Note: the PDK is modified. The flow below ran on IHP SG13G2 with a modified .lib file, in which the cells' delays, pin capacitances and power were randomly rescaled. The results are therefore not those of the original IHP SG13G2. The other PDK files (.lef, .gds, wire RC) are unchanged.

--- config.mk ---
export PLATFORM = ihp-sg13g2
export DESIGN_NAME = uart_tx_arb
export DESIGN_NICKNAME = d
export VERILOG_FILES = /design/src/rtl/uart_tx_arb.sv
export SDC_FILE = /design/constraint.sdc
export NUM_CORES = 1
export LEC_CHECK = 0
export ABC_AREA = 1
export BUFFER_PORTS_ARGS = -buffer_cell sg13g2_buf_2
export CAP_MARGIN = 5
export CORE_MARGIN = 24
export CORE_UTILIZATION = 44
export DETAILED_ROUTE_END_ITERATION = 6
export LIB_FILES = /design/modified/sg13g2_stdcell_typ_1p20V_25C.lib
export PLACE_DENSITY_LB_ADDON = 0.25
export REMOVE_ABC_BUFFERS = 1
export SYNTH_ARGS = -nofsm -noshare
export SYNTH_HDL_FRONTEND = slang
export SYNTH_SLANG_ARGS = --single-unit
--- constraint.sdc ---
create_clock -name clk_i -period 1.26 [get_ports clk_i]
set_input_delay 0.252 -clock clk_i [delete_from_list [all_inputs] [get_ports clk_i]]
set_output_delay 0.252 -clock clk_i [all_outputs]
set_load 0.02 [all_outputs]
--- src/rtl/uart_tx_arb.sv ---
// uart_tx_arb: round-robin arbiter that feeds bytes from N_REQ requesters
// into a single UART serializer, with per-grant bursts, an inter-byte gap
// and a sticky timeout flag for a serializer that never reports done.
`ifndef UART_DATA_WIDTH
`define UART_DATA_WIDTH 8
`endif

module uart_tx_arb #(
  parameter int N_REQ      = 4,
  parameter int DATA_W     = `UART_DATA_WIDTH,
  parameter int MAX_BURST  = 4,
  parameter int GAP_CYCLES = 2,
  parameter int TIMEOUT    = 4096
) (
  input  logic                       clk_i,
  input  logic                       rst_i,
  input  logic [N_REQ*DATA_W-1:0]    req_data_i,
  input  logic [N_REQ-1:0]           req_v_i,
  output logic [N_REQ-1:0]           req_rdy_o,
  output logic [DATA_W-1:0]          ser_data_o,
  output logic                       ser_v_o,
  input  logic                       ser_done_i,
  output logic [$clog2(N_REQ)-1:0]   grant_o,
  output logic                       busy_o,
  output logic                       err_o
);

  localparam int GW = $clog2(N_REQ);

  // Expiry fires on the WAIT cycle whose increment would make the counter
  // reach TIMEOUT-1, so the flag shows TIMEOUT cycles after the strobe.
  localparam logic [15:0] TMO_LAST  = 16'(TIMEOUT - 2);
  localparam logic [3:0]  GAP_LAST  = 4'(GAP_CYCLES - 1);
  localparam logic [4:0]  BURST_MAX = 5'(MAX_BURST);

  typedef enum logic [2:0] {
    S_IDLE   = 3'd0,
    S_ISSUE  = 3'd1,
    S_STROBE = 3'd2,
    S_WAIT   = 3'd3,
    S_GAP    = 3'd4
  } state_e;

  state_e             state_q;
  logic [GW-1:0]      rr_q;
  logic [GW-1:0]      grant_q;
  logic [4:0]         burst_q;
  logic [15:0]        tmo_q;
  logic [3:0]         gap_q;
  logic [DATA_W-1:0]  data_q;
  logic               sv_q;
  logic               err_q;

  logic [GW-1:0]      win_idx;
  logic [GW-1:0]      cand_idx;
  int                 cand;
  logic [DATA_W-1:0]  sel_data;
  logic               stay_d;
  logic [GW-1:0]      next_rr_d;

  // Pointer to the requester after g, wrapping at N_REQ.
  function automatic logic [GW-1:0] next_ptr(input logic [GW-1:0] g);
    if (g == GW'(N_REQ - 1)) begin
      return '0;
    end else begin
      return g + GW'(1);
    end
  endfunction

  // Round-robin search: first active requester starting at rr_q.
  always_comb begin
    win_idx  = '0;
    cand     = 0;
    cand_idx = '0;
    for (int i = N_REQ - 1; i >= 0; i--) begin
      cand = int'(rr_q) + i;
      if (cand >= N_REQ) begin
        cand = cand - N_REQ;
      end else begin
        cand = cand + 0;
      end
      cand_idx = GW'(cand);
      if (req_v_i[cand_idx]) begin
        win_idx = cand_idx;
      end else begin
        win_idx = win_idx;
      end
    end
  end

  // Byte of the current owner, burst continuation test and release pointer.
  always_comb begin
    sel_data  = req_data_i[int'(grant_q)*DATA_W +: DATA_W];
    stay_d    = req_v_i[grant_q] && (burst_q < BURST_MAX);
    next_rr_d = next_ptr(grant_q);
  end

  // Acceptance pulse to the granted requester while it is being served.
  always_comb begin
    req_rdy_o = '0;
    if ((state_q == S_ISSUE) && req_v_i[grant_q]) begin
      req_rdy_o[grant_q] = 1'b1;
    end else begin
      req_rdy_o = '0;
    end
  end

  // Arbitration / issue / wait / gap sequencer with all registered outputs.
  always_ff @(posedge clk_i) begin
    if (rst_i) begin
      state_q <= S_IDLE;
      rr_q    <= '0;
      grant_q <= '0;
      burst_q <= 5'd0;
      tmo_q   <= 16'd0;
      gap_q   <= 4'd0;
      data_q  <= '0;
      sv_q    <= 1'b0;
      err_q   <= 1'b0;
    end else begin
      sv_q <= 1'b0;
      case (state_q)
        S_IDLE: begin
          if (|req_v_i) begin
            grant_q <= win_idx;
            burst_q <= 5'd0;
            state_q <= S_ISSUE;
          end
        end
        S_ISSUE: begin
          if (req_v_i[grant_q]) begin
            data_q  <= sel_data;
            burst_q <= burst_q + 5'd1;
            sv_q    <= 1'b1;
            state_q <= S_STROBE;
          end else begin
            rr_q    <= next_rr_d;
            state_q <= S_IDLE;
          end
        end
        S_STROBE: begin
          tmo_q   <= 16'd0;
          state_q <= S_WAIT;
        end
        S_WAIT: begin
          if (ser_done_i) begin
            if (GAP_CYCLES == 0) begin
              if (stay_d) begin
                state_q <= S_ISSUE;
              end else begin
                rr_q    <= next_rr_d;
                state_q <= S_IDLE;
              end
            end else begin
              gap_q   <= 4'd0;
              state_q <= S_GAP;
            end
          end else if (tmo_q == TMO_LAST) begin
            err_q   <= 1'b1;
            rr_q    <= next_rr_d;
            state_q <= S_IDLE;
          end else begin
            tmo_q <= tmo_q + 16'd1;
          end
        end
        S_GAP: begin
          if (gap_q == GAP_LAST) begin
            if (stay_d) begin
              state_q <= S_ISSUE;
            end else begin
              rr_q    <= next_rr_d;
              state_q <= S_IDLE;
            end
          end else begin
            gap_q <= gap_q + 4'd1;
          end
        end
        default: begin
          state_q <= S_IDLE;
        end
      endcase
    end
  end

  assign ser_data_o = data_q;
  assign ser_v_o    = sv_q;
  assign grant_o    = grant_q;
  assign busy_o     = (state_q != S_IDLE);
  assign err_o      = err_q;

endmodule
--- ihp-sg13g2_excerpts/config.mk ---
# From ihp-sg13g2/config.mk (excerpt)
# The design's config.mk overrides what is set with ?=.
export DONT_USE_CELLS += \
sg13g2_lgcp_1 \
sg13g2_sighold \
sg13g2_slgcp_1 \
sg13g2_dfrbp_2
export CORE_MARGIN ?= 17.5
export PLACE_DENSITY ?= 0.65
export MIN_ROUTING_LAYER    ?= Metal2
export MAX_ROUTING_LAYER    ?= Metal5
--- ihp-sg13g2_excerpts/tech.lef ---
# From ihp-sg13g2/lef/sg13g2_tech.lef (excerpt)
LAYER Metal2
  TYPE ROUTING ;
  DIRECTION VERTICAL ;
  PITCH 0.48 ;
  WIDTH 0.20 ;
END Metal2
LAYER Metal3
  TYPE ROUTING ;
  DIRECTION HORIZONTAL ;
  PITCH 0.42 ;
  WIDTH 0.20 ;
END Metal3
LAYER Metal4
  TYPE ROUTING ;
  DIRECTION VERTICAL ;
  PITCH 0.48 ;
  WIDTH 0.20 ;
END Metal4
LAYER Metal5
  TYPE ROUTING ;
  DIRECTION HORIZONTAL ;
  PITCH 0.42 ;
  WIDTH 0.20 ;
END Metal5
# From ihp-sg13g2/lef/sg13g2_stdcell.lef (excerpt)
SITE CoreSite
  CLASS CORE ;
  SIZE 0.48 BY 3.78 ;
END CoreSite
--- ihp-sg13g2_excerpts/setRC.tcl ---
# From ihp-sg13g2/setRC.tcl (excerpt)
# kohm/um and pF/um, for estimates until the routed wires are extracted.
set_layer_rc -layer Metal2 -resistance 2.53519E-03 -capacitance 1.69121E-04
set_layer_rc -layer Metal3 -resistance 1.54329E-03 -capacitance 1.82832E-04
set_layer_rc -layer Metal4 -resistance 6.31424E-04 -capacitance 1.66454E-04
set_layer_rc -layer Metal5 -resistance 6.84051E-04 -capacitance 8.57431E-05
set_wire_rc -signal -resistance 2.07259E-03 -capacitance 1.73072E-04
set_wire_rc -clock -resistance 2.48603E-03 -capacitance 1.44812E-04
--- ihp-sg13g2_excerpts/modified/cells.lib ---
/* modified .lib: these are not the original PDK's values */
/* Excerpt of the modified library that the flow read. Cells: for some kinds of gate, the type with
   the most total area after synthesis (run 1). It also covers part of the worst setup path after
   layout (run 1). Delay tables are given for some arcs of that path, cut to the rows and columns
   near its slews and loads. Of an arc's conditions, only those that set its delay on the path are
   kept. Further tables are examples, with their first few index points only. Other cells,
   attributes and tables are omitted. */
/* /design/modified/sg13g2_stdcell_typ_1p20V_25C.lib (modified) */
library (sg13g2_stdcell_typ_1p20V_25C) {
  delay_model : table_lookup;
  capacitive_load_unit (1,pf);
  leakage_power_unit : "1pW";
  time_unit : "1ns";
  voltage_unit : "1V";
  input_threshold_pct_fall : 50;
  input_threshold_pct_rise : 50;
  nom_voltage : 1.2;
  output_threshold_pct_fall : 50;
  output_threshold_pct_rise : 50;
  slew_lower_threshold_pct_fall : 20;
  slew_lower_threshold_pct_rise : 20;
  slew_upper_threshold_pct_fall : 80;
  slew_upper_threshold_pct_rise : 80;
  power_lut_template (POWER_7x7ds1) {
    variable_1 : input_transition_time;
    variable_2 : total_output_net_capacitance;
  }
  lu_table_template (TIMING_DELAY_7x7ds1) {
    variable_1 : input_net_transition;
    variable_2 : total_output_net_capacitance;
  }
  power_lut_template (passive_POWER_7x1ds1) {
    variable_1 : input_transition_time;
  }
  cell (sg13g2_a21oi_1) {
    area : 9.072;
    cell_leakage_power : 58.3833;
    pin (Y) {
      direction : "output";
      function : "!((A1*A2)+B1)";
      internal_power () {
        related_pin : "B1";
        rise_power (POWER_7x7ds1) {
          index_1 ("0.0186, 0.0966, 0.174");
          index_2 ("0.001, 0.0234");
          values ( \
            "0.00286621, 0.00343808", \
            "0.00279024, 0.00312001", \
            "0.00298706, 0.00302218" \
          );
        }
      }
    }
    pin (A1) {
      direction : "input";
      capacitance : 0.00295364;
    }
    pin (A2) {
      direction : "input";
      capacitance : 0.0029885;
    }
    pin (B1) {
      direction : "input";
      capacitance : 0.00282072;
    }
  }
  cell (sg13g2_a22oi_1) {
    area : 10.8486;
    pin (Y) {
      direction : "output";
      function : "!((A1*A2)+(B1*B2))";
      timing () {
        related_pin : "B2";
        timing_sense : negative_unate;
        timing_type : combinational;
        when : "(A1 * !A2)";
        cell_fall (TIMING_DELAY_7x7ds1) {
          index_1 ("0.0186, 0.0966");
          index_2 ("0.001, 0.0234");
          values ( \
            "0.0332186, 0.123368", \
            "0.0574563, 0.163602" \
          );
        }
      }
    }
    pin (A1) {
      direction : "input";
      capacitance : 0.00304154;
    }
    pin (A2) {
      direction : "input";
      capacitance : 0.00303378;
    }
    pin (B1) {
      direction : "input";
      capacitance : 0.00297711;
    }
    pin (B2) {
      direction : "input";
      capacitance : 0.00295508;
    }
  }
  cell (sg13g2_and2_1) {
    area : 9.072;
    cell_leakage_power : 66.0528;
    pin (X) {
      direction : "output";
      function : "(A*B)";
      timing () {
        related_pin : "A";
        timing_sense : positive_unate;
        timing_type : combinational;
        cell_rise (TIMING_DELAY_7x7ds1) {
          index_1 ("0.0186, 0.0966, 0.174");
          index_2 ("0.001, 0.0234");
          values ( \
            "0.053701, 0.109416", \
            "0.0797746, 0.136278", \
            "0.0968849, 0.154058" \
          );
        }
      }
    }
    pin (A) {
      direction : "input";
      capacitance : 0.00241543;
    }
    pin (B) {
      direction : "input";
      capacitance : 0.00240931;
    }
  }
  cell (sg13g2_buf_1) {
    area : 7.2576;
    cell_leakage_power : 88.2536;
    pin (X) {
      direction : "output";
      function : "A";
    }
    pin (A) {
      direction : "input";
      capacitance : 0.00215022;
    }
  }
  cell (sg13g2_buf_2) {
    area : 9.072;
    pin (X) {
      direction : "output";
      function : "A";
      timing () {
        related_pin : "A";
        timing_sense : positive_unate;
        timing_type : combinational;
        cell_rise (TIMING_DELAY_7x7ds1) {
          index_1 ("0.0186, 0.0966, 0.174");
          index_2 ("0.001, 0.0468");
          values ( \
            "0.0740102, 0.166587", \
            "0.123431, 0.217434", \
            "0.155408, 0.251366" \
          );
        }
      }
    }
    pin (A) {
      direction : "input";
      capacitance : 0.0024883;
    }
  }
  cell (sg13g2_buf_8) {
    area : 23.5872;
    pin (X) {
      direction : "output";
      function : "A";
      timing () {
        related_pin : "A";
        timing_sense : positive_unate;
        timing_type : combinational;
        cell_rise (TIMING_DELAY_7x7ds1) {
          index_1 ("0.0186, 0.0966, 0.174");
          index_2 ("0.001, 0.1872");
          values ( \
            "0.0737489, 0.169899", \
            "0.123656, 0.221357", \
            "0.156124, 0.256418" \
          );
        }
      }
    }
    pin (A) {
      direction : "input";
      capacitance : 0.00813749;
    }
  }
  cell (sg13g2_dfrbpq_1) {
    area : 48.9888;
    cell_leakage_power : 408.413;
    pin (Q) {
      direction : "output";
      function : "IQ";
    }
    pin (CLK) {
      direction : "input";
      capacitance : 0.0034621;
      internal_power () {
        rise_power (passive_POWER_7x1ds1) {
          index_1 ("0.0186, 0.0966, 0.174");
          values ( \
            "0.0132562, 0.0127926, 0.0128243" \
          );
        }
      }
    }
    pin (D) {
      direction : "input";
      capacitance : 0.00177452;
    }
    pin (RESET_B) {
      direction : "input";
      capacitance : 0.00635832;
    }
    ff (IQ,IQN) {
      clear : "RESET_B'";
      clocked_on : "CLK";
      next_state : "D";
    }
  }
  cell (sg13g2_dfrbpq_2) {
    area : 50.8032;
    pin (Q) {
      direction : "output";
      function : "IQ";
      timing () {
        related_pin : "CLK";
        timing_sense : non_unate;
        timing_type : rising_edge;
        cell_rise (TIMING_DELAY_7x7ds1) {
          index_1 ("0.0186, 0.0966");
          index_2 ("0.001, 0.0468");
          values ( \
            "0.23782, 0.339728", \
            "0.29114, 0.393035" \
          );
        }
      }
    }
    pin (CLK) {
      direction : "input";
      capacitance : 0.00347382;
    }
    pin (D) {
      direction : "input";
      capacitance : 0.0017791;
    }
    pin (RESET_B) {
      direction : "input";
      capacitance : 0.0064134;
    }
    ff (IQ,IQN) {
      clear : "RESET_B'";
      clocked_on : "CLK";
      next_state : "D";
    }
  }
  cell (sg13g2_inv_1) {
    area : 5.4432;
    cell_leakage_power : 39.062;
    pin (Y) {
      direction : "output";
      function : "!(A)";
      timing () {
        related_pin : "A";
        timing_sense : negative_unate;
        timing_type : combinational;
        cell_rise (TIMING_DELAY_7x7ds1) {
          index_1 ("0.0186, 0.0966, 0.174");
          index_2 ("0.001, 0.0234, 0.039");
          values ( \
            "0.0287906, 0.118856, 0.179392", \
            "0.0557668, 0.178331, 0.241279", \
            "0.069243, 0.225442, 0.295732" \
          );
        }
      }
    }
    pin (A) {
      direction : "input";
      capacitance : 0.00275275;
    }
  }
  cell (sg13g2_nand2_1) {
    area : 7.2576;
    cell_leakage_power : 42.2477;
    pin (Y) {
      direction : "output";
      function : "!(A*B)";
      timing () {
        related_pin : "A";
        timing_sense : negative_unate;
        timing_type : combinational;
        cell_rise (TIMING_DELAY_7x7ds1) {
          index_1 ("0.0186, 0.0966");
          index_2 ("0.001, 0.0234, 0.039");
          values ( \
            "0.027716, 0.10597, 0.158717", \
            "0.0533208, 0.158006, 0.212635" \
          );
        }
      }
    }
    pin (A) {
      direction : "input";
      capacitance : 0.00354969;
    }
    pin (B) {
      direction : "input";
      capacitance : 0.00366309;
    }
  }
  cell (sg13g2_nor2_1) {
    area : 7.2576;
    cell_leakage_power : 87.0697;
    pin (Y) {
      direction : "output";
      function : "!(A+B)";
      internal_power () {
        related_pin : "B";
        rise_power (POWER_7x7ds1) {
          index_1 ("0.0186, 0.0966");
          index_2 ("0.001, 0.0234, 0.039");
          values ( \
            "0.00324202, 0.0038484, 0.00385204", \
            "0.00312094, 0.00348078, 0.00353233" \
          );
        }
      }
    }
    pin (A) {
      direction : "input";
      capacitance : 0.00367922;
    }
    pin (B) {
      direction : "input";
      capacitance : 0.00353206;
    }
  }
  cell (sg13g2_nor2b_2) {
    area : 12.7008;
    pin (Y) {
      direction : "output";
      function : "!(A+!B_N)";
      timing () {
        related_pin : "B_N";
        timing_sense : positive_unate;
        timing_type : combinational;
        cell_rise (TIMING_DELAY_7x7ds1) {
          index_1 ("0.0966, 0.174, 0.3294");
          index_2 ("0.001, 0.0468, 0.078");
          values ( \
            "0.122413, 0.264733, 0.359321", \
            "0.148922, 0.292074, 0.386625", \
            "0.187841, 0.332673, 0.427263" \
          );
        }
      }
    }
    pin (A) {
      direction : "input";
      capacitance : 0.0068627;
    }
    pin (B_N) {
      direction : "input";
      capacitance : 0.00324337;
    }
  }
  cell (sg13g2_o21ai_1) {
    area : 9.072;
    cell_leakage_power : 64.5864;
    pin (Y) {
      direction : "output";
      function : "!((A1+A2)*B1)";
      timing () {
        related_pin : "A1";
        timing_sense : negative_unate;
        timing_type : combinational;
        cell_rise (TIMING_DELAY_7x7ds1) {
          index_1 ("0.0186, 0.0966");
          index_2 ("0.001, 0.0234");
          values ( \
            "0.062831, 0.210209", \
            "0.0896274, 0.24067" \
          );
        }
      }
    }
    pin (A1) {
      direction : "input";
      capacitance : 0.00333783;
    }
    pin (A2) {
      direction : "input";
      capacitance : 0.00330719;
    }
    pin (B1) {
      direction : "input";
      capacitance : 0.00317753;
    }
  }
  cell (sg13g2_tiehi) {
    area : 7.2576;
    cell_leakage_power : 34.259;
    pin (L_HI) {
      direction : "output";
      function : "1";
    }
  }
  cell (sg13g2_xnor2_1) {
    area : 14.5152;
    cell_leakage_power : 149.971;
    pin (Y) {
      direction : "output";
      function : "!(A^B)";
      timing () {
        related_pin : "A";
        timing_sense : non_unate;
        timing_type : combinational;
        cell_rise (TIMING_DELAY_7x7ds1) {
          index_1 ("0.0186, 0.0966");
          index_2 ("0.001, 0.0234, 0.039");
          values ( \
            "0.0603797, 0.206921, 0.306745", \
            "0.090951, 0.242627, 0.342856" \
          );
        }
      }
    }
    pin (A) {
      direction : "input";
      capacitance : 0.00522826;
    }
    pin (B) {
      direction : "input";
      capacitance : 0.00473213;
    }
  }
}
# results with the modified .lib
# After elaboration in Yosys (flattened, before gate mapping)
# Cells that the tools add are included.
dict set report totals {
  ff_bits 42
  input_bits 39
  output_inout_bits 17
  wordCells 116
}
dict set report classes {
  addsub 11
  magnitude_cmp 11
  n_eq_ne 18
  n_shift 1
  mux 45
  n_bitwise 2
  reduce_logical 19
}
# op count
set ops {}
lappend ops {{2-to-1 mux 16 bit} 2}
lappend ops {{one-hot mux 16 bit (2 select lines)} 1}
lappend ops {{indexed part select 32 x 6 -> 8 bit} 1}
lappend ops {{2-to-1 mux 2 bit} 15}
lappend ops {{!= test 2 bit (second input constant)} 10}
lappend ops {{adder 16 x 1 -> 16 bit (second input constant)} 1}
lappend ops {{== test 16 x 12 -> 1 bit (second input constant)} 1}
lappend ops {{< comparator 2 x 3 -> 1 bit (second input constant)} 5}
lappend ops {{one-hot mux 3 bit (5 select lines)} 1}
lappend ops {{AND reduction 3 bit} 5}
lappend ops {{2-to-1 mux 3 bit} 4}
lappend ops {{2-to-1 mux 4 bit} 3}
lappend ops {{binary-select mux 1 bit (select 2 bit)} 5}
lappend ops {{2-to-1 mux 5 bit} 2}
lappend ops {{one-hot mux 5 bit (2 select lines)} 1}
lappend ops {{>= comparator 3 bit (second input constant)} 3}
lappend ops {{2-to-1 mux 1 bit} 8}
lappend ops {{one-hot mux 4 bit (2 select lines)} 1}
lappend ops {{subtractor 2 x 1 -> 2 bit (second input constant)} 4}
lappend ops {{adder 2 x 2 -> 3 bit (second input constant)} 2}
lappend ops {{== test 3 x 2 -> 1 bit (second input constant)} 2}
lappend ops {{one-hot mux 2 bit (3 select lines)} 1}
lappend ops {{AND reduction 6 bit} 1}
lappend ops {{nonzero test 2 bit} 3}
lappend ops {{20 further kinds} 25}

# Logic depth before layout (Yosys ltp)
# Gate-level depths: netlist (run 1).
dict set report depth {
  ltp_word 9
  mapped_depth 10
  depth_no_buf 10
}

# Least setup slack after synthesis (run 1)
# OpenSTA, ideal clock, no wires.
dict set report synth_timing {
  kind {reg2out}
  from {register grant_q[0] (netlist: grant_o[0])}
  to {output port req_rdy_o[3]}
  arrival_ps 1265
  required_ps 1008
  slack_ps -257
  path_stages_with_launch 8
  n_path_buf 1
  path_cell_list {dfrbpq_1 > nand2_1 > nor2_1 > a21oi_1 > a21oi_2 > inv_4 > buf_4 > nor2_1}
}
dict set report synth_via {
  elab_chain_cells 5
  word_cells_on_any_way 9
  cone_classes {order compare (2); mux (5); reduce/logical (2)}
}
# element line_no
set synth_rtl {}
lappend synth_rtl {{start, declared} 46} ;# logic [GW-1:0] grant_q;
lappend synth_rtl {{start signal, assigned} 125} ;# grant_q <= win_idx;
lappend synth_rtl {{< comparator 2 x 3 -> 1 bit (implied by the code) or >= comparator 2 x 1 -> 1 bit (tied branches)} 102} ;# req_rdy_o[grant_q] = 1'b1;
lappend synth_rtl {{logical AND 1 bit (implied by the code)} 102}
lappend synth_rtl {{2-to-1 mux 1 bit (implied by the code)} 102}
lappend synth_rtl {{demux 1 bit (select 2 bit)} 102}
lappend synth_rtl {{2-to-1 mux 4 bit (*)} 101} ;# if ((state_q == S_ISSUE) && req_v_i[grant_q]) begin
lappend synth_rtl {{end, declared} 19} ;# output logic [N_REQ-1:0] req_rdy_o,
# Every way passes the cells marked *; elsewhere a longest branch is shown, timed or not. The select of a mux whose other input is x is not followed.

# Worst setup path in the final report (run 1)
dict set report layout_timing {
  from {register grant_q[1] (netlist: grant_o[1])}
  to {output port req_rdy_o[0]}
}
# Same word-level chain as after synthesis.

# Cells and area after synthesis (run 1), for the excerpt's cell types
# lib_cell count area_um2
set synth_cell_usage {}
lappend synth_cell_usage {dfrbpq_1 42 2057.5}
lappend synth_cell_usage {a21oi_1 48 435.5}
lappend synth_cell_usage {nor2_1 48 348.4}
lappend synth_cell_usage {nand2_1 42 304.8}
lappend synth_cell_usage {o21ai_1 27 244.9}
lappend synth_cell_usage {a22oi_1 18 195.3}
lappend synth_cell_usage {inv_1 32 174.2}
lappend synth_cell_usage {and2_1 17 154.2}
lappend synth_cell_usage {nor2b_2 3 38.1}
lappend synth_cell_usage {buf_1 4 29.0}
lappend synth_cell_usage {xnor2_1 2 29.0}
lappend synth_cell_usage {buf_2 1 9.1}
lappend synth_cell_usage {tiehi 1 7.3}
lappend synth_cell_usage {{types not in the excerpt (14)} 44 455.4}
lappend synth_cell_usage {total 329 4482.7}

# Cell delays on the worst setup path of the routed design (run 1)
# Loads are pin plus wire capacitance. Wire resistance can move a delay away from a plain table lookup.
dict set report layout_path_start {
  kind {reg2out}
  launch_clock_arrival_ns 0.3158
}
# lib_cell arc edge_in_out wire_delay_in_ns input_transition_ns load_pF cell_delay_ns
set layout_arcs {}
lappend layout_arcs {dfrbpq_2 CLK->Q rise->rise 0.0000 0.0682 0.0290 0.3338}
lappend layout_arcs {nor2b_2 B_N->Y rise->rise 0.0000 0.0992 0.0108 0.1536}
lappend layout_arcs {a22oi_1 B2->Y rise->fall 0.0001 0.0730 0.0155 0.1154}
lappend layout_arcs {a21oi_2 A1->Y fall->rise 0.0003 0.1094 0.0185 0.1202}
lappend layout_arcs {buf_2 A->X rise->rise 0.0001 0.0978 0.0119 0.1463}
lappend layout_arcs {and2_1 A->X rise->rise 0.0002 0.0499 0.0103 0.0873}
lappend layout_arcs {buf_8 A->X rise->rise 0.0001 0.0457 0.0267 0.1042}
dict set report layout_capture {
  arrival_ns 1.3781
  required_ns 1.0080
  slack_ns -0.3701
}

# results with the modified .lib
==> key figures, run 1 <==
Run status
  • Status: finished, violations left
  • Failing checks: negative setup slack

Worst setup path
  • Reg-to-reg endpoint: rr_q[1]
  • Setup crit end: req_rdy_o[0]
  • Crit path launch type: flop
  • CP bufs+invs: 2
  • Top cell family by delay on the critical path: flip-flops
  • Crit-path slowest cell: dfrbpq_2
  • CP max stage delay: 0.33 ns
  • Register-to-Register Setup Slack: -0.23 ns
  • RR Startpoint: grant_o[1]
  • Crit path DAT: 1.38 ns
  • Cell Chain, Critical Path: nor2b_2 -> a22oi_1 -> a21oi_2 -> buf_2 -> and2_1 -> buf_8
  • Worst path required time: 1.01 ns
  • Class of the most critical setup path: reg -> out
  • Peak fanout along the critical path: 5
  • CP Depth: 6
  • Worst r2r path cells: 9
  • CP Launch Point: grant_o[1]
  • CP Capture Type: primary output

Global routing
  • First-pass GRT wire length: 16.5 mm
  • Total Routing Usage GR: 6.53%
  • Initial antenna violation count: 0
  • Vias in the first global route: 2796
  • Grt ovf: 0
  • Largest net degree at the start of global routing: 9

Drt
  • WL/cell: 19.2 um
  • Drt first pass iters: 4
  • Wire length on Metal4: 466 um
  • WL Metal3: 3.97 mm
  • First DRT Iteration DRCs: 127
  • Routed wire length: 10.4 mm
  • DRT Metal2 WL: 5.95 mm
  • Mean number of vias per cell: 5.15
  • DRC Markers: 0
  • Vias post-DR: 2795
  • Antenna viol nets, final: 0

Synthesis
  • Area share of the largest cell type after synthesis: 45.9%
  • Synth Warn #: 1
  • Post-synthesis simple-gate area fraction: 26.7%
  • Complex-gate fraction of the synthesized area: 20.2%
  • Mapped cell area: 4480 um2
  • #FFs+latches synth: 42
  • Sequential element share of the synthesized area: 45.9%
  • Mapped Cells: 329
  • Largest family of logic cells by synthesized area: simple AND/OR/NAND/NOR gates
  • Synth area leaders: dfrbpq_1 46%, a21oi_1 9.7%, nor2_1 7.8%
  • Ys flop type: dfrbpq_1
  • Post-synthesis mux area share: 0%
  • XOR/XNOR share of the synthesized area: 0.648%
  • Post-synth top area cell: dfrbpq_1
  • Syn avg cell area: 13.6 um2
  • Netlist cell types: 27

Power and ir drop
  • Switching pwr: 0.000862 W
  • Tot Pwr: 0.00418 W
  • Clock power frac: 22.3%
  • Cell area power density: 626 nW/um2
  • Switching share of total power: 20.6%
  • Pleak: 152 nW
  • Max IR drop VDD: 0.00626 V
  • Int Pwr: 0.00332 W
  • Gate power share: 22.5%
  • Part of the power in registers: 55.2%

Final layout
  • Area grow syn2layout: 49.2%
  • Fin nets: 578
  • Diodes inserted: 0
  • Final core occ: 67.5%
  • Share of layout cells above drive strength 1: 30.2%

Timing
  • Max-fanout violation count: 0
  • Relative slew slack: 84.5%
  • Setup-failing EPs final: 44
  • Slew @ Worst Pin: 0.388 ns
  • Layout Skew: 0.00948 ns
  • Period utilization: 129%
  • Final worst path period need: 1.63 ns
  • Final WS setup: -0.370 ns
  • Highest Clock Rate: 0.613 GHz
  • Unrepaired setup endpoints after global routing: yes
  • Final Max Slew Viols: 0
  • Final hold vios: 0

Place
  • Gpl congestion: 0.498
  • Port buffer count: 55
  • Dpl hpwl: 8.00 mm
  • Pre-CTS WS: -0.182 ns

Floorplan
  • Die width: 149 um
  • Starting Density: 45.3%
  • Area of the core: 9910 um2
  • # Taps: 0
  • Die area: 22200 um2
  • Std cell rows: 26
  • # IOs: 56
  • Chip Height: 149 um

Clock network
  • H-tree depth: 3
  • CTS clk-pin slew, worst paths: 0.07 ns
  • CTS tree: done
  • Clk buf depth: 2
  • Clk Latency, worst-skew pair: 0.32 ns
  • TritonCTS Buffers: 9
  • # hold bufs at CTS: 0
  • # clock sinks: 42
  • Root Buffer: buf_4

Flow run
  • Max-cap viol count: 0

Hold path
  • Min-delay worst type: in -> reg
[power groups by stage]
| stage | combinational [W] | clock [W] | sequential (W) |
|---|---|---|---|
| 2_1_floorplan | 0.000387 | 0 | 0.00237 |
| 3_3_place_gp | 0.000756 | 0 | 0.00234 |
| 3_5_place_dp | 0.000768 | 0 | 0.00234 |
| 4_1_cts | 0.000911 | 0.000952 | 0.00230 |
| 5_1_grt | 0.00103 | 0.00101 | 0.00231 |
| 6_report | 0.000942 | 0.000934 | 0.00231 |
[flip-flops by register name, indices dropped and copies added (netlist names)]
register	cells
tmo_q	16
state_q	3
gap_q	4
ser_data_o	8
rr_q	2
burst_q	5
ser_v_o	1
err_o	1
grant_o	2
[cell usage after synthesis (2+ instances only)]
cell and number:
nor2_2 6, nand2_2 2, and3_1 2, nor2_1 48, nand3_1 5, a22oi_1 18
buf_1 4, inv_2 4, nand2_1 42, nand2b_1 2, o21ai_1 27, a21oi_2 2
a21oi_1 48, inv_4 3, nor3_2 2, nor3_1 10, xnor2_1 2, nor2b_1 3
and2_1 17, nor2b_2 3, dfrbpq_1 42, inv_1 32
[cell families after synthesis]
logic type             Yosys count
buffers and inverters           45
flip-flops                      42
other                            1
AO/OA/AOI/OAI                   95
AND/OR/NAND/NOR                144
XOR/XNOR                         2
[worst min-delay path by stage]
| stage | start | endpoint | slack, ns | cells past startpoint |
|---|---|---|---|---|
| finish | rst_i | err_o | 0.15 | 2 |
| global route | rst_i | err_o | 0.14 | 2 |
| CTS | rst_i | err_o | 0.14 | 2 |
| detailed placement | ser_data_o[1] | ser_data_o[1] | 0.39 | 2 |
| global placement | ser_data_o[1] | ser_data_o[1] | 0.38 | 2 |
| floorplan | rst_i | burst_q[2] | 0.32 | 1 |
[stage by stage]
step / hold slack (ns) / cells / cell area, um2 / setup TNS [ns]
6_report: 0.149 / 543 / 6690 / -7.22
5_1_grt: 0.141 / 543 / 6690 / -12.32
4_1_cts: 0.145 / 540 / 6570 / -7.30
3_5_place_dp: 0.387 / 509 / 5930 / -4.66
3_3_place_gp: 0.383 / 509 / 5930 / -4.28
2_1_floorplan: 0.320 / 364 / 4730 / -6.51
[placed cells by master (no fill, tap or decap), types with 18 or more instances in the layout]
cell type,n
dfrbpq_1,35
buf_2,61
a21oi_1,30
inv_1,28
nor2_1,38
tiehi,42
buf_1,91
a22oi_1,18
nand2_1,37
o21ai_1,27
a21oi_2,20
[area by class of cell]
type                            count  area [um2]
Sequential cell                    42        2070
Inverter                           39         243
Clock buffer                       15         218
Timing Repair Buffer              164        1510
Multi-Input combinational cell    241        2340
Tie cell                           42         305
Fill cell                         527        3220
[what timing repair did]
| action | CTS | global route |
|---|---|---|
| setup buffers | 79 | 9 |
| pin swaps | 19 | 21 |
| gates cloned | 0 | 0 |
| setup endpoints to repair | 44 | 48 |
| gates resized for setup | 50 | 28 |
[metal layers]
| layer | vias to the layer above | track usage [%] | share of wire (%) |
|---|---|---|---|
| Metal1 | 1506 | - | - |
| Metal4 | 3 | 0.210 | 4.5 |
| Metal5 | - | 0 | 0.22 |
| Metal2 | 1199 | 17.2 | 57 |
| Metal3 | 87 | 9.58 | 38 |
(Power assumes the default switching activity.)
==> run 2, diff against run 1 <==
--- a/config.mk
+++ b/config.mk
@@ -8,8 +8,11 @@
 export ABC_AREA = 1
 export BUFFER_PORTS_ARGS = -buffer_cell sg13g2_buf_2
 export CAP_MARGIN = 5
+export CELL_PAD_IN_SITES_DETAIL_PLACEMENT = 0
+export CELL_PAD_IN_SITES_GLOBAL_PLACEMENT = 1
 export CORE_MARGIN = 24
-export CORE_UTILIZATION = 44
+export CORE_UTILIZATION = 38
+export CTS_CLUSTER_DIAMETER = 200
 export DETAILED_ROUTE_END_ITERATION = 6
 export LIB_FILES = /design/modified/sg13g2_stdcell_typ_1p20V_25C.lib
 export PLACE_DENSITY_LB_ADDON = 0.25
# results with the modified .lib
==> run 2 against run 1 <==
- the flow still finishes with violations (negative setup slack)
- final cell count grew 3.1%
- first-iteration DRC count shrank 6.3%
- non-clock buffer count grew 17
- maximum frequency shrank 1.6%
- combinational power grew 5.0%
- clock power shrank 1%
- critical endpoint is now req_rdy_o[3]
==> key figures, run 2 (synthesis gave the netlist of run 1 again) <==
Place
  • Gpl congestion: 0.479 (-3.9%)
  • Dpl hpwl: 8.16 mm (+2.0%)
  • Port buffer count: 55 (unchanged)
  • Pre-CTS WS: -0.212 ns (-0.0303 ns)

Worst setup path
  • Crit path DAT: 1.40 ns (+0.02 ns)
  • Peak fanout along the critical path: 5 (unchanged)
  • Register-to-Register Setup Slack: -0.33 ns (-0.10 ns)
  • Reg-to-reg endpoint: gap_q[3]
  • Worst r2r path cells: 10 (+1)
  • RR Startpoint: state_q[2]
  • Crit path launch type: flop
  • CP Launch Point: grant_o[1]
  • Worst path required time: 1.01 ns (about the same)
  • CP Capture Type: primary output
  • Class of the most critical setup path: reg -> out

Final layout
  • Largest reg by FF count: tmo_q
  • Area grow syn2layout: 53.0%
  • Fin nets: 595 (+2.9%)
  • Sequential standard cell area: 2070 um2 (unchanged)
  • Area of the multi-input gates: 2330 um2 (-0.39%)
  • Commonest cells after routing, fill and taps aside: 105 x buf_1, 60 x buf_2, 42 x tiehi, 38 x nor2_1, 35 x dfrbpq_1
  • Diodes inserted: 0 (unchanged)
  • Most common cell after layout, fill and taps aside: buf_1
  • Fill count: 667 (+27%)
  • Max reg flops: 16 (unchanged)
  • Share of layout cells above drive strength 1: 29.6% (-0.56 points)

Drt
  • DRC Markers: 0 (unchanged)
  • WL/cell: 18.9 um (-1.4%)
  • Vias post-DR: 2744 (-1.8%)
  • Uppermost layer routed: Metal5
  • WL Metal3: 3.94 mm (-0.53%)
  • Antenna viol nets, final: 0 (unchanged)
  • Mean number of vias per cell: 4.90 (-4.8%)
  • First DRT Iteration DRCs: 119 (-6.3%)
  • Wire length on Metal4: 259 um (-44%)
  • Drt first pass iters: 4 (unchanged)
  • DRT Metal2 WL: 6.38 mm (+7.1%)
  • Routed wire length: 10.6 mm (+1.7%)

Hold path
  • Min-delay worst type: in -> reg
  • Hold Path Stages: 2 (unchanged)
  • Hold endpoint: state_q[1]
  • Hold Startpoint: rst_i

Floorplan
  • # Taps: 0 (unchanged)
  • Starting Density: 39.0% (-6.2 points)
  • # IOs: 56 (unchanged)
  • Area of the core: 11500 um2 (+16%)
  • Chip Height: 157 um (+5.2%)
  • Die width: 157 um (+5.2%)
  • Std cell rows: 28 (+7.7%)
  • Die area: 24500 um2 (+11%)

Power and ir drop
  • Part of the power in registers: 54.8% (-0.4 points)
  • Gate power share: 23.4% (+0.9 points)
  • Switching share of total power: 20.4% (-0.25 points)
  • Tot Pwr: 0.00423 W (+1.0%)
  • Max IR drop VDD: 0.00918 V (+47%)
  • Clock power frac: 21.8% (-0.5 points)
  • Pleak: 205 nW (+35%)
  • Cell area power density: 616 nW/um2 (-1.5%)
  • Switching pwr: 0.000860 W (-0.21%)
  • Int Pwr: 0.00337 W (+1.3%)

Clock network
  • CTS clk-pin slew, worst paths: 0.06 ns (about the same)
  • H-tree depth: 3 (unchanged)
  • Root Buffer: buf_4
  • TritonCTS Buffers: 9 (unchanged)
  • # clock sinks: 42 (unchanged)
  • Clk Latency, worst-skew pair: 0.32 ns (about the same)
  • CTS tree: done
  • Clk buf depth: 2 (unchanged)
  • # hold bufs at CTS: 0 (unchanged)

Timing
  • Final Max Slew Viols: 0 (unchanged)
  • Final worst path period need: 1.66 ns (+0.0258 ns)
  • Max-fanout violation count: 0 (unchanged)
  • Period utilization: 131% (+2.0 points)
  • Highest Clock Rate: 0.604 GHz (-1.6%)
  • TNS Setup: -11.82 ns (-4.61 ns)
  • Slew @ Worst Pin: 0.332 ns (-0.0564 ns)
  • Final hold vios: 0 (unchanged)
  • Unrepaired setup endpoints after global routing: yes
  • Final WS setup: -0.396 ns (-0.0258 ns)
  • Relative slew slack: 86.8% (+2.3 points)
  • Layout Skew: 0.00284 ns (-0.00664 ns)
  • Setup-failing EPs final: 45 (+2.3%)

Global routing
  • Grt ovf: 0 (unchanged)
  • First-pass GRT wire length: 16.4 mm (-0.61%)
  • Total Routing Usage GR: 5.83% (-0.70 points)
  • Largest net degree at the start of global routing: 9 (unchanged)
  • Initial antenna violation count: 0 (unchanged)
  • Vias in the first global route: 2777 (-0.68%)

Run status
  • Failing checks: negative setup slack
  • Status: finished, violations left

Flow run
  • Max-cap viol count: 0 (unchanged)
[run 2: worst max-delay path by stage]
stage                    to  slack, ns
3_3_place_gp      tmo_q[12]      -0.16
4_1_cts        req_rdy_o[0]      -0.40
5_1_grt        req_rdy_o[3]      -0.51
6_report       req_rdy_o[3]      -0.40
3_5_place_dp      tmo_q[14]      -0.21
2_1_floorplan  req_rdy_o[3]      -0.39
[run 2: through the flow]
| stage | std cells | utilization (%) | hold slack [ns] | area [um2] |
|---|---|---|---|---|
| 2_1_floorplan | 364 | - | 0.320 | 4730 |
| 3_3_place_gp | 520 | 52.4 | 0.386 | 6010 |
| 3_5_place_dp | 520 | 52.4 | 0.390 | 6010 |
| 4_1_cts | 549 | 57.2 | 0.177 | 6570 |
| 5_1_grt | 560 | 59.7 | 0.170 | 6860 |
| 6_report | 560 | 59.7 | 0.200 | 6860 |
[run 2: cell type report]
cell class / count / share of cell area (%)
multi-input cells: 241 / 34.0
tie cells: 42 / 4.44
repair buffers: 181 / 24.5
flip-flops and latches: 42 / 30.2
inverters: 39 / 3.70
clock buffers: 15 / 3.17
[run 2: critical path: stages (launching register included)]
cell and delay [ns]:
dfrbpq_2 0.35, nor2b_2 0.15, a22oi_1 0.11, a21oi_2 0.13, buf_8 0.14, inv_8 0.04, nor2_2 0.06, buf_8 0.11
[run 2: repair_timing]
| action | 4_1_cts | 5_1_grt |
|---|---|---|
| pin swaps | 9 | 17 |
| gates resized for setup | 41 | 41 |
| setup endpoints to repair | 45 | 48 |
| endpoints found under the hold margin | 0 | 0 |
| setup buffers | 15 | 14 |
[run 2: layer usage]
layer / track usage (%) / vias up
Metal1: - / 1548
Metal2: 15.6 / 1140
Metal3: 8.51 / 54
Metal4: 0 / 2
Metal5: 0 / -
[run 2: power by group through the flow]
stage                     Clock, W  Sequential, W  Combinational (W)
after CTS                 0.000952        0.00231           0.000876
after detailed placement         0        0.00235           0.000771
final                     0.000920        0.00232           0.000989
after floorplan                  0        0.00237           0.000387
after global placement           0        0.00235           0.000765
after global routing       0.00101        0.00232            0.00107
==> run 3, diff against run 2 <==
--- a/config.mk
+++ b/config.mk
@@ -5,13 +5,12 @@
 export SDC_FILE = /design/constraint.sdc
 export NUM_CORES = 1
 export LEC_CHECK = 0
-export ABC_AREA = 1
 export BUFFER_PORTS_ARGS = -buffer_cell sg13g2_buf_2
 export CAP_MARGIN = 5
 export CELL_PAD_IN_SITES_DETAIL_PLACEMENT = 0
 export CELL_PAD_IN_SITES_GLOBAL_PLACEMENT = 1
 export CORE_MARGIN = 24
-export CORE_UTILIZATION = 38
+export CORE_UTILIZATION = 40
 export CTS_CLUSTER_DIAMETER = 200
 export DETAILED_ROUTE_END_ITERATION = 6
 export LIB_FILES = /design/modified/sg13g2_stdcell_typ_1p20V_25C.lib
# results with the modified .lib
==> run 3 against run 2 <==
- the run still ends with negative setup slack unresolved
- setup slack worse by 0.11 ns
- global-route usage shrank 0.19 points
- die area down 2.6%
- sequential power fell by 3%
- critical path type unchanged
- critical endpoint is now req_rdy_o[1]
- largest cell class unchanged
==> key figures, run 3 <==
Synthesis
  • Area share of the largest cell type after synthesis: 45.3% (-0.63 points)
  • Post-synth top area cell: dfrbpq_1
  • Count leader, synth: dfrbpq_1
  • Ys flop type: dfrbpq_1
  • Sequential element share of the synthesized area: 45.3% (-0.63 points)
  • Syn avg cell area: 16.9 um2 (+24%)
  • Netlist cell types: 32 (+19%)
  • Mapped Cells: 269 (-18%)
  • Synth area leaders: dfrbpq_1 45%, mux4_1 7.5%, nor2_1 6.1%
  • Mapped cell area: 4550 um2 (+1.4%)
  • #FFs+latches synth: 42 (unchanged)
  • Synth top cells by count: 42 x dfrbpq_1, 38 x nor2_1, 28 x nand2_1, 24 x a21oi_1, 16 x xor2_1
  • Synth Warn #: 1 (unchanged)

Flow run
  • Max-cap viol count: 0 (unchanged)

Hold path
  • Hold Path Stages: 2 (unchanged)
  • Min-delay worst type: in -> reg
  • Hold endpoint: burst_q[0]
  • Hold Startpoint: rst_i

Final layout
  • Commonest cells after routing, fill and taps aside: 69 x buf_2, 63 x buf_1, 42 x tiehi, 37 x dfrbpq_1, 32 x nor2_1
  • Share of layout cells above drive strength 1: 31.4% (+1.7 points)
  • Diodes inserted: 0 (unchanged)
  • Most common cell after layout, fill and taps aside: buf_2
  • Fin nets: 494 (-17%)
  • Fill count: 579 (-13%)
  • Final instance area: 6580 um2 (-4.1%)
  • Max reg flops: 16 (unchanged)
  • Area grow syn2layout: 44.7%
  • Final core occ: 60.5% (+0.74 points)
  • Largest reg by FF count: tmo_q

Global routing
  • Vias in the first global route: 2520 (-9.3%)
  • First-pass GRT wire length: 15.3 mm (-6.8%)
  • Initial antenna violation count: 0 (unchanged)
  • Largest net degree at the start of global routing: 9 (unchanged)
  • Total Routing Usage GR: 5.64% (-0.19 points)
  • Grt ovf: 0 (unchanged)

Timing
  • Unrepaired setup endpoints after global routing: yes
  • Final worst path period need: 1.77 ns (+0.109 ns)
  • TNS Setup: -12.56 ns (-0.742 ns)
  • Slew @ Worst Pin: 0.281 ns (-0.0507 ns)
  • Min Hold Slack: 0.197 ns (-0.00344 ns)
  • Period utilization: 140% (+8.7 points)
  • Final Max Slew Viols: 0 (unchanged)
  • Relative slew slack: 88.8% (+2.0 points)
  • Setup-failing EPs final: 47 (+4.4%)
  • Final WS setup: -0.505 ns (-0.109 ns)
  • Highest Clock Rate: 0.566 GHz (-6.2%)
  • Max-fanout violation count: 0 (unchanged)
  • Layout Skew: 0.00958 ns (+0.00674 ns)
  • Final hold vios: 0 (unchanged)

Floorplan
  • Starting Density: 41.8% (+2.7 points)
  • Area of the core: 10900 um2 (-5.3%)
  • # IOs: 56 (unchanged)
  • Chip Height: 155 um (-1.3%)
  • Std cell rows: 27 (-3.6%)
  • Die width: 155 um (-1.3%)
  • # Taps: 0 (unchanged)
  • Die area: 23900 um2 (-2.6%)

Power and ir drop
  • Cell area power density: 580 nW/um2 (-5.9%)
  • Clock power frac: 24.4% (+2.6 points)
  • Switching share of total power: 16.7% (-3.7 points)
  • Switching pwr: 0.000635 W (-26%)
  • Pleak: 201 nW (-2.1%)
  • Gate power share: 16.9% (-6.5 points)
  • Max IR drop VDD: 0.00970 V (+5.6%)
  • Int Pwr: 0.00318 W (-5.6%)
  • Part of the power in registers: 58.6% (+3.8 points)

Place
  • Dpl hpwl: 7.57 mm (-7.2%)
  • Port buffer count: 55 (unchanged)
  • Gpl congestion: 0.504 (+5.2%)
  • Placed cell area: 5800 um2 (-3.5%)

Worst setup path
  • Register-to-Register Setup Slack: -0.35 ns (-0.02 ns)
  • Crit path launch type: flop
  • Crit path DAT: 1.51 ns (+0.11 ns)
  • Peak fanout along the critical path: 6 (+1)
  • Class of the most critical setup path: reg -> out
  • CP Capture Type: primary output
  • Worst r2r path cells: 8 (-2)
  • RR Startpoint: state_q[0]
  • Worst path required time: 1.01 ns (about the same)
  • Reg-to-reg endpoint: tmo_q[5]

Run status
  • Status: finished, violations left
  • Failing checks: negative setup slack

Clock network
  • Clk Latency, worst-skew pair: 0.33 ns (about the same)
  • CTS clk-pin slew, worst paths: 0.07 ns (about the same)
  • H-tree depth: 3 (unchanged)
  • CTS tree: done
  • Clk buf depth: 2 (unchanged)
  • Root Buffer: buf_4
  • # clock sinks: 42 (unchanged)
  • TritonCTS Buffers: 9 (unchanged)

Drt
  • WL/cell: 21.0 um (+11%)
  • Antenna viol nets, final: 0 (unchanged)
  • First DRT Iteration DRCs: 78 (-34%)
  • Drt first pass iters: 4 (unchanged)
  • DRC Markers: 0 (unchanged)
  • Mean number of vias per cell: 5.13 (+4.6%)
  • Vias post-DR: 2353 (-14%)
  • Routed wire length: 9.62 mm (-9.1%)
## run 3: cell types whose count changed in the layout (fill, tap and decap cells not counted), sizes merged, moves of 5 or more
cell   delta
a21oi    -25
a22oi    -18
and2     -11
buf      -29
inv      -30
mux4      +9
nand2    -16
nand3     +6
nand4    +12
nor2     -15
nor3      -5
o21ai    -19
xor2     +16
## run 3: power groups by stage
stage	clock network [W]	registers (W)	logic (W)
2_1_floorplan	0	0.00231	0.000214
3_3_place_gp	0	0.00227	0.000476
3_5_place_dp	0	0.00227	0.000480
4_1_cts	0.000957	0.00223	0.000606
5_1_grt	0.00102	0.00223	0.000688
6_report	0.000931	0.00224	0.000645
## run 3: logic make-up after synthesis
| group | Yosys count | synth area share, % |
|---|---|---|
| xor gates and xnor gates | 22 | 7.03 |
| AOI/OAI and AO/OA | 34 | 7.03 |
| and+or+nand+nor | 132 | 25.5 |
| buffers and inverters | 27 | 6.71 |
| other | 1 | 0.160 |
| muxes | 11 | 8.34 |
| DFF | 42 | 45.3 |
## run 3: how the worst max path moves through the flow
stage | startpoint | endpoint | slack, ns | depth (start not counted)
after global routing | grant_o[1] | req_rdy_o[1] | -0.62 | 6
after floorplan | grant_o[1] | req_rdy_o[0] | -1.05 | 4
after CTS | grant_o[1] | req_rdy_o[1] | -0.53 | 6
after global placement | state_q[1] | tmo_q[5] | -0.23 | 7
final | grant_o[1] | req_rdy_o[1] | -0.51 | 6
after detailed placement | state_q[1] | tmo_q[11] | -0.26 | 7
## run 3: final cells by class
| cell class | instances | area [um2] | share of cell area [%] |
|---|---|---|---|
| clock buffer | 15 | 218 | 3.31 |
| inverter | 9 | 54.4 | 0.828 |
| tie | 42 | 305 | 4.63 |
| timing repair buffer | 152 | 1610 | 24.5 |
| multi-input combinational | 199 | 2320 | 35.3 |
| sequential | 42 | 2070 | 31.4 |
## run 3: stage by stage
| step | power [W] | setup WS (ns) | instances |
|---|---|---|---|
| after CTS | 0.00380 | -0.527 | 455 |
| final | 0.00381 | -0.505 | 459 |
| after floorplan | 0.00252 | -1.05 | 292 |
| after global placement | 0.00275 | -0.228 | 429 |
| after global routing | 0.00394 | -0.617 | 459 |
| after detailed placement | 0.00275 | -0.259 | 429 |
## run 3: metal layers
layer | routed length (um) | up-vias | global-route usage (%) | share of wire, %
Metal1 | - | 1299 | - | -
Metal2 | 5630 | 1022 | 14.5 | 59
Metal3 | 3810 | 32 | 8.70 | 40
Metal4 | 175 | 0 | 0 | 1.8
Metal5 | 0 | - | 0 | 0
## run 3: what timing repair did
action                                  4_1_cts  5_1_grt
gates cloned                                  0        0
resized for setup                            56       25
endpoints found under the setup margin       46       49
setup buffers                                13        8
hold buffers                                  0        0
pin swaps                                    28       15
## run 3: worst max-delay path: stages (launching register included)
cell and delay (ns):
dfrbpq_2 0.30, mux4_1 0.23, and2_1 0.08, nand3_1 0.15
buf_8 0.18, nor3_2 0.10, buf_8 0.14
